==> src/rtl/button_press_classifier_pkg.sv <==
// Shared types and default timing constants for the button classifier.
// Optional auto-repeat feature is enabled by BTN_CLASS_REPEAT_EN.
package btn_pkg;

  typedef enum logic [2:0] {
    IDLE,
    PRESSED,
    LONG_HELD,
    WAIT_SECOND,
    SECOND_PRESSED
  } btn_class_state_t;

  localparam int CLK_DIV_1KHZ  = 100_000;
  localparam int LONG_MS_DEF   = 1000;
  localparam int DOUBLE_MS_DEF = 300;
  localparam int REPEAT_MS_DEF = 200;

  function automatic int max3(
    input int a,
    input int b,
    input int c
  );
    int m;
    m = (a > b) ? a : b;
    return (m > c) ? m : c;
  endfunction

endpackage

==> src/rtl/button_press_classifier_if.sv <==
// Edge inputs from the detector stage and classified
// event pulses towards the control FSMs.
interface button_press_classifier_if;

  logic rising_edge;
  logic falling_edge;
  logic short_press;
  logic long_press;
  logic double_click;
  logic busy;

  modport master (
    output rising_edge,
    output falling_edge,
    input  short_press,
    input  long_press,
    input  double_click,
    input  busy
  );

  modport slave (
    input  rising_edge,
    input  falling_edge,
    output short_press,
    output long_press,
    output double_click,
    output busy
  );

endinterface

==> src/rtl/button_press_classifier_ms_tick_gen.sv <==
// Free-running divider producing a one-cycle tick
// every CLK_DIV clocks (1 kHz from 100 MHz by default).
module ms_tick_gen
  import btn_pkg::*;
#(
  parameter int CLK_DIV = CLK_DIV_1KHZ
) (
  input  logic clk,
  input  logic reset,
  output logic tick
);

  localparam int W =
    (CLK_DIV > 1) ? $clog2(CLK_DIV) : 1;

  logic [W-1:0] cnt_q;
  logic [W-1:0] cnt_d;

  assign tick  = (cnt_q == W'(CLK_DIV - 1));
  assign cnt_d = tick ? '0 : cnt_q + 1'b1;

  // Divider counter, wraps after CLK_DIV-1.
  always_ff @(posedge clk or posedge reset) begin
    if (reset) cnt_q <= '0;
    else       cnt_q <= cnt_d;
  end

endmodule

==> src/rtl/button_press_classifier.sv <==
// Classifies debounced press/release edges into short press,
// long press and double click. BTN_CLASS_REPEAT_EN adds auto-repeat.
module button_press_classifier
  import btn_pkg::*;
#(
  parameter int CLK_DIV   = CLK_DIV_1KHZ,
  parameter int LONG_MS   = LONG_MS_DEF,
  parameter int DOUBLE_MS = DOUBLE_MS_DEF,
  parameter int REPEAT_MS = REPEAT_MS_DEF
) (
  input logic                      clk,
  input logic                      reset,
  button_press_classifier_if.slave bus
);

  localparam int MS_MAX =
    max3(LONG_MS, DOUBLE_MS, REPEAT_MS);
  localparam int MS_W = $clog2(MS_MAX + 1);

  btn_class_state_t state_q;
  logic [MS_W-1:0]  ms_cnt_q;
  logic [MS_W-1:0]  ms_cnt_d;
  logic             short_q;
  logic             long_q;
  logic             double_q;

  logic ms_tick;
  logic ms_sat;
  logic rise;
  logic fall;
  logic long_hit;
  logic dbl_hit;

  ms_tick_gen #(
    .CLK_DIV (CLK_DIV)
  ) u_tick (
    .clk   (clk),
    .reset (reset),
    .tick  (ms_tick)
  );

  // Coincident edges carry no usable information.
  assign rise = bus.rising_edge & ~bus.falling_edge;
  assign fall = bus.falling_edge & ~bus.rising_edge;

  assign ms_sat   = (ms_cnt_q == {MS_W{1'b1}});
  assign ms_cnt_d = (ms_tick && !ms_sat) ?
                    ms_cnt_q + 1'b1 : ms_cnt_q;

  assign long_hit = ms_tick &&
    (ms_cnt_q == MS_W'(LONG_MS - 1));
  assign dbl_hit  = ms_tick &&
    (ms_cnt_q == MS_W'(DOUBLE_MS - 1));

`ifdef BTN_CLASS_REPEAT_EN
  logic rep_hit;
  assign rep_hit = ms_tick &&
    (ms_cnt_q == MS_W'(REPEAT_MS - 1));
`endif

  // Gesture FSM with ms counter and registered pulses.
  always_ff @(posedge clk or posedge reset) begin
    if (reset) begin
      state_q  <= IDLE;
      ms_cnt_q <= '0;
      short_q  <= 1'b0;
      long_q   <= 1'b0;
      double_q <= 1'b0;
    end else begin
      short_q  <= 1'b0;
      long_q   <= 1'b0;
      double_q <= 1'b0;
      ms_cnt_q <= ms_cnt_d;
      unique case (state_q)
        IDLE: begin
          if (rise) begin
            state_q  <= PRESSED;
            ms_cnt_q <= '0;
          end
        end
        PRESSED: begin
          if (fall) begin
            state_q  <= WAIT_SECOND;
            ms_cnt_q <= '0;
          end else if (long_hit) begin
            state_q  <= LONG_HELD;
            ms_cnt_q <= '0;
            long_q   <= 1'b1;
          end
        end
        LONG_HELD: begin
          if (fall) begin
            state_q  <= IDLE;
            ms_cnt_q <= '0;
          end
`ifdef BTN_CLASS_REPEAT_EN
          else if (rep_hit) begin
            ms_cnt_q <= '0;
            long_q   <= 1'b1;
          end
`endif
        end
        WAIT_SECOND: begin
          if (rise) begin
            state_q  <= SECOND_PRESSED;
            ms_cnt_q <= '0;
          end else if (dbl_hit) begin
            state_q  <= IDLE;
            ms_cnt_q <= '0;
            short_q  <= 1'b1;
          end
        end
        SECOND_PRESSED: begin
          if (fall) begin
            state_q  <= IDLE;
            ms_cnt_q <= '0;
            double_q <= 1'b1;
          end
        end
        default: begin
          state_q  <= IDLE;
          ms_cnt_q <= '0;
        end
      endcase
    end
  end

  assign bus.short_press  = short_q;
  assign bus.long_press   = long_q;
  assign bus.double_click = double_q;
  assign bus.busy         = (state_q != IDLE);

endmodule
==> src/flat_wrapper.sv <==
// flat-port wrapper written by rule: the top's interface ports become plain ports
module button_press_classifier_flat import btn_pkg::*;
#(
  parameter int CLK_DIV   = CLK_DIV_1KHZ,
  parameter int LONG_MS   = LONG_MS_DEF,
  parameter int DOUBLE_MS = DOUBLE_MS_DEF,
  parameter int REPEAT_MS = REPEAT_MS_DEF
)
  (clk, reset, bus_rising_edge, bus_falling_edge, bus_short_press, bus_long_press, bus_double_click, bus_busy);
  button_press_classifier_if bus_i ();
  input logic clk;
  input logic reset;
  input wire logic [$bits(bus_i.rising_edge)-1:0] bus_rising_edge;
  input wire logic [$bits(bus_i.falling_edge)-1:0] bus_falling_edge;
  output wire logic [$bits(bus_i.short_press)-1:0] bus_short_press;
  output wire logic [$bits(bus_i.long_press)-1:0] bus_long_press;
  output wire logic [$bits(bus_i.double_click)-1:0] bus_double_click;
  output wire logic [$bits(bus_i.busy)-1:0] bus_busy;
  assign bus_i.rising_edge = bus_rising_edge;
  assign bus_i.falling_edge = bus_falling_edge;
  assign bus_short_press = bus_i.short_press;
  assign bus_long_press = bus_i.long_press;
  assign bus_double_click = bus_i.double_click;
  assign bus_busy = bus_i.busy;
  button_press_classifier #(.CLK_DIV(CLK_DIV), .LONG_MS(LONG_MS), .DOUBLE_MS(DOUBLE_MS), .REPEAT_MS(REPEAT_MS)) u_core (.clk(clk), .reset(reset), .bus(bus_i));
endmodule
==> config.mk <==
export PLATFORM = ihp-sg13g2
export DESIGN_NAME = button_press_classifier_flat
export DESIGN_NICKNAME = d
export VERILOG_FILES = /design/src/rtl/button_press_classifier_pkg.sv /design/src/rtl/button_press_classifier_if.sv /design/src/rtl/button_press_classifier_ms_tick_gen.sv /design/src/rtl/button_press_classifier.sv /design/src/flat_wrapper.sv
export SDC_FILE = /design/constraint.sdc
export NUM_CORES = 1
export LEC_CHECK = 0
export BUFFER_PORTS_ARGS = -buffer_cell sg13g2_buf_2
export CAP_MARGIN = 20
export CORE_MARGIN = 20
export CORE_UTILIZATION = 30
export CTS_CLUSTER_SIZE = 7
export DETAILED_ROUTE_END_ITERATION = 10
export GPL_TIMING_DRIVEN = 1
export PLACE_DENSITY = 0.51
export REMOVE_ABC_BUFFERS = 1
export SLEW_MARGIN = 10
export SYNTH_ARGS = -nofsm -noshare
export SYNTH_HDL_FRONTEND = slang
export SYNTH_HIERARCHICAL = 1
export SYNTH_SLANG_ARGS = --single-unit
==> constraint.sdc <==
create_clock -name clk -period 1.7 [get_ports clk]
set_input_delay 0.17 -clock clk [delete_from_list [all_inputs] [get_ports clk]]
set_output_delay 0.17 -clock clk [all_outputs]
set_load 0.02 [all_outputs]
* Word-level counts from Yosys, hierarchy flattened
Cells that the tools add are included.
** Storage, ports and cells
- Output and inout bits :: 4
- Logic and storage cells :: 56
- Register bits :: 33
- Input port bits :: 4
** Operators by class
- Bitwise gates (word level) :: 4
- Reductions and logical operators :: 8
- Equality and inequality tests :: 12
- Multiplexer cells :: 24
- Add/sub/neg operators :: 2
** Operator list (count)
- 2-to-1 mux 10 bit :: 7
- one-hot mux 10 bit (4 select lines) :: 1
- == test 10 bit, second input constant :: 2
- 2-to-1 mux 3 bit :: 6
- adder 17 x 1 -> 17 bit, second input constant :: 1
- == test 17 bit, second input constant :: 1
- 2-to-1 mux 17 bit :: 1
- one-hot mux 3 bit (4 select lines) :: 1
- adder 10 x 1 -> 10 bit, second input constant :: 1
- == test 10 x 9 -> 1 bit, second input constant :: 1
- 2-to-1 mux 1 bit :: 8
- == test 3 x 2 -> 1 bit, second input constant :: 2
- inequality test 3 x 1 -> 1 bit, second input constant :: 2
- inequality test 2 x 1 -> 1 bit, second input constant :: 2
- AND reduction 4 bit :: 1
- == test 3 x 1 -> 1 bit, second input constant :: 1
- == test 3 bit, second input constant :: 1
- logical AND 1 bit :: 3
- zero test 3 bit :: 1
- nonzero test 3 bit :: 1
- AND 1 bit :: 2
- NOT 1 bit :: 2
- OR reduction 2 bit :: 1
- zero test 1 bit :: 1

* Longest topological paths before layout
- Word-level depth :: 7
- Mapped depth :: 9
- Gate-level depth less buffers :: 8

* Modules after synthesis
Netlist, hierarchy kept.
** Modules (own cells, without submodules)
- button_press_classifier :: cells an instance 108, instances 1, seq. area each 783.8 um2, area an instance 1687.3 um2
- ms_tick_gen :: cells an instance 71, instances 1, seq. area each 832.8 um2, area an instance 1427.9 um2

* Worst setup path after synthesis
OpenSTA, ideal clock, no wires.
- Path type :: reg2reg
- From :: reg u_core.u_tick.cnt_q[1]
- To :: reg u_core.state_q[1]
- Path slack :: 6 ps
- Path buffers :: 0
- Clock period less this slack :: 1694 ps
- Arrival :: 1563 ps
- Setup time :: 131 ps
- Data required time :: 1569 ps
- Cell stages (with the launch flop) :: 9
- Path through :: dfrbpq_1 and4_1 nand2_1 nor4_2 nand3_1 or4_2 o21ai_1 nand3_1 o21ai_1
** On the way
- Longest elaborated chain between the ends :: 4
- Elaborated cells on any way between the ends :: 6
- Classes of those cells :: eq/ne: 3; reduce/logical: 3
** RTL lines
- start, declared :: line button_press_classifier_ms_tick_gen.sv:16 : logic [W-1:0] cnt_q;
- start signal, assigned :: line button_press_classifier_ms_tick_gen.sv:25 : else cnt_q <= cnt_d;
- == test 17 bit (*) :: line button_press_classifier_ms_tick_gen.sv:19 : assign tick = (cnt_q == W'(CLK_DIV - 1));
- net u_core.ms_tick :: line button_press_classifier.sv:27 : logic ms_tick;
- logical AND 1 bit (on tied branches) :: line button_press_classifier.sv:52, button_press_classifier.sv:50
- inequality test 3 x 1 -> 1 bit (no line)
- AND reduction 4 bit (no line) (*)
- end signal, assigned :: line button_press_classifier.sv:64 : state_q <= IDLE;
- end signal, assigned :: line button_press_classifier.sv:77 : state_q <= PRESSED;
- end signal, assigned :: line button_press_classifier.sv:83 : state_q <= WAIT_SECOND;
- end, declared :: line button_press_classifier.sv:20 : btn_class_state_t state_q;
The timed path passes the listed nets; every way through them passes the cells marked *.
A chain may end at the register's enable or synchronous reset.

* Worst setup path after layout
- From :: reg u_core.u_tick.cnt_q[14]
- To :: reg u_core.ms_cnt_q[8]
** On the way
- Longest elaborated chain between the ends :: 6
- Elaborated cells on any way between the ends :: 12
- Classes of those cells :: eq/ne: 1; mux: 8; reduce/logical: 3
** RTL lines
- == test 17 bit (*) :: line button_press_classifier_ms_tick_gen.sv:19
- net u_core.ms_tick :: line button_press_classifier.sv:27
- logical AND 1 bit :: line button_press_classifier.sv:47 : assign ms_cnt_d = (ms_tick && !ms_sat) ?
- 2-to-1 mux 10 bit :: line button_press_classifier.sv:47
- 2-to-1 mux 10 bit (on tied branches) :: line button_press_classifier.sv:85, button_press_classifier.sv:107
- 2-to-1 mux 10 bit (on tied branches) :: line button_press_classifier.sv:82, button_press_classifier.sv:104
- one-hot mux 10 bit (4 select lines) (*) :: line button_press_classifier.sv:74 : unique case (state_q)
- end signal, assigned :: line button_press_classifier.sv:73 : ms_cnt_q <= ms_cnt_d;
- end, declared :: line button_press_classifier.sv:21 : logic [MS_W-1:0] ms_cnt_q;
Marked as above.

==> reports/results.txt <==
Mux contribution to synthesized area - 0
Worst Skew - 0.005823 ns
Gate count of the mapped netlist - 179
Seq/Total Area, Yosys - 0.5189
Yosys top cell area share - 0.5189
Gp weighted congestion - 0.4709
CTS root buf - buf_4
Least-Margin Pin Slew - 0.3911 ns
Synth Warn # - 5
Worst IR Drop VDD - 0.003997 V
Synth area leader - dfrbpq_1
Vias in the first global route - 1354
Post-Syn Area per Cell - 17.40 sq um
Clock tree buffer depth - 2
RSZ-0062 raised after global routing - false
Number of vias per cell - 6.115
Port Buffers - 7
Total power per unit cell area - 523.4 nW/um^2
Total Die Area - 20140 sq um
Reg2reg setup slack - 0.14 ns
Filler instances - 652
Cts bufs inserted - 9
Num tapcells - 0
Share of cells above drive strength 1 - 0.1193
Drt first pass iters - 4
Multi-input combinational cell area - 1344 sq um
Clk Latency, worst-skew pair - 0.22 ns
Post-DP HPWL - 3547 microns
Largest net degree at the start of global routing - 9
Total number of vias - 1333
CTS tree - done
Final hold vios - 0
Worst Path Required - 1.78 ns
Detail Route Antenna Nets - 0
XOR/XNOR Fraction of Synth Area - 0.08853
WS Path Type - reg -> reg
Top_reg_cell synth - dfrbpq_1
Drt initial violations - 106
Max-slew violations - 0
First-pass GRT wire length - 7920 microns
Core Footprint - 9954 sq um
Simple-Gate Fraction of Synth Area - 0.2586
Setup TNS - 0 ns
Grt ovf - 0
Minimum clock period after layout - 1.562 ns
Routed wire per std cell - 21.22 microns
Max frequency - 640.3 MHz
# H-tree levels - 3
Worst reg2reg path endpoint - u_core/ms_cnt_q[8]
Crit share post-route - 0.9186
Mapped cell area - 3115 sq um
Reg-to-Reg Start - u_core/u_tick/cnt_q[14]
Top post-synthesis cells by area - dfrbpq_1, xnor2_1, nor2_1, nand3_1, nor3_1
# IOs - 8
Hold path depth - 2
Post-synth cell types - 31
FF+latch count, synth - 33
CTS Hold Buffers Added - 0
Status - complete, no violations
Sink of the worst hold path - u_core/state_q[2]
CTS Sinks - 33
Hold crit path type - in -> reg
CP max FO - 7
Critical hold path startpoint - bus_falling_edge
CP Launch Type - flip-flop
Post-synthesis compound-gate area fraction - 0.08383
Clock Pin Slew Worst Setup and Hold Paths - 0.04 ns
Critical path capture point type - flip-flop
Leak Pwr - 417.0 nW
Drt drc - 0
Nets@finish - 217
Hold WS - 0.1226 ns
Reg area - 1617 sq um
Final setup violation count - 0
Final core occ - 0.3447
Total Wirelength - 4626 microns
Initial Utilization - 0.3130
Diode count - 0
Largest family of logic cells by synthesized area - simple AND/OR/NAND/NOR gates
# Max-Cap Violations - 0
Chip Height - 141.9 microns
R2R depth - 7
# rows - 26
Slew headroom - 0.8440
Pins over their fanout limit - 0
Syn-to-layout area delta - 10.13%
Initial antenna violation count - 0
Gr usage total - 0.03638
Die Wd - 141.9 microns
Critical path data arrival time - 1.64 ns
[critical path, cell delays in order, from the launching register on]
cell      delay, ns
dfrbpq_1       0.21
or4_1          0.23
nor4_2         0.18
buf_2          0.14
and4_1         0.20
and4_2         0.22
nand3_1        0.10
a221oi_1       0.14
[synth_stat cells, types with 4 or more instances]
master / number
nand2_1: 10
and4_1: 4
inv_1: 12
xor2_1: 4
xnor2_1: 15
nand4_1: 7
nand3_1: 12
nor2_1: 18
o21ai_1: 11
nor3_1: 11
dfrbpq_1: 33
or2_1: 4
a21oi_1: 8
[worst max path at each step]
stage	endpoint	slack (ns)	start	cells after the start
after floorplan	u_core/state_q[1]	0.006	u_core/u_tick/cnt_q[1]	8
after global placement	u_core/ms_cnt_q[3]	0.05	u_core/u_tick/cnt_q[3]	8
after detailed placement	u_core/ms_cnt_q[8]	0.02	u_core/u_tick/cnt_q[3]	8
after CTS	u_core/ms_cnt_q[8]	0.009	u_core/u_tick/cnt_q[3]	8
after global routing	u_core/ms_cnt_q[8]	0.04	u_core/u_tick/cnt_q[8]	8
final	u_core/ms_cnt_q[8]	0.14	u_core/u_tick/cnt_q[14]	7
[cell type report]
type | count | share of cell area
Clock buffer | 9 | 0.03808
Clock inverter | 7 | 0.01111
Inverter | 14 | 0.02750
Multi-Input combinational cell | 129 | 0.3919
Sequential cell | 33 | 0.4712
Timing Repair Buffer | 26 | 0.06029
[logic make-up (layout without fill, tap and decap cells)]
family,Yosys count,in the layout
AO/OA/AOI/OAI,26,26
XOR/XNOR,19,19
buffers and inverters,17,56
flip-flops,33,33
AND/OR/NAND/NOR,84,84
[routing by layer]
layer	vias up	wire, microns	global-route usage	share of wire
Metal1	733	-	-	-
Metal2	584	2583	0.09449	0.56
Metal3	16	1993	0.05583	0.43
Metal4	0	49	0	0.011
Metal5	-	0	0	0
[state kept, by name, summed over array words and instances, names as in the netlist]
register,flops
u_core/ms_cnt_q,10
u_core/bus.double_click,1
u_core/bus.long_press,1
u_core/state_q,3
u_core/bus.short_press,1
u_core/u_tick/cnt_q,17
[what timing repair did]
| item | in CTS | in global routing |
|---|---|---|
| setup buffers | 0 | 4 |
| gates resized for setup | 0 | 2 |
| endpoints found under the setup margin | 0 | 8 |
| endpoints found under the hold margin | 0 | 0 |
[report_power, final]
| group | switching, mW | internal (mW) |
|---|---|---|
| Combinational | 0.173 | 0.110 |
| Clock | 0.188 | 0.206 |
| Sequential | 0.0374 | 1.08 |
[metrics by stage]
| stage | std cells | area, sq um | setup slack (ns) | power [mW] |
|---|---|---|---|---|
| 3_3_place_gp | 198 | 3226 | 0.04773 | 1.403 |
| 2_1_floorplan | 176 | 3054 | 0.005726 | 1.313 |
| 3_5_place_dp | 198 | 3226 | 0.02360 | 1.402 |
| 4_1_cts | 214 | 3395 | 0.009399 | 1.800 |
| 5_1_grt | 218 | 3431 | 0.03831 | 1.900 |
| 6_report | 218 | 3431 | 0.1384 | 1.796 |
[cell usage in the layout, fill, tap and decap left out, types with 7 or more instances in the layout]
| master | count |
|---|---|
| inv_1 | 19 |
| xnor2_1 | 15 |
| buf_2 | 10 |
| nand3_1 | 12 |
| nor2_1 | 18 |
| nand2_1 | 10 |
| nand4_1 | 7 |
| a21oi_1 | 8 |
| buf_1 | 16 |
| o21ai_1 | 11 |
| buf_4 | 9 |
| nor3_1 | 11 |
| dfrbpq_1 | 33 |
Power figures use the tool's default switching activity.
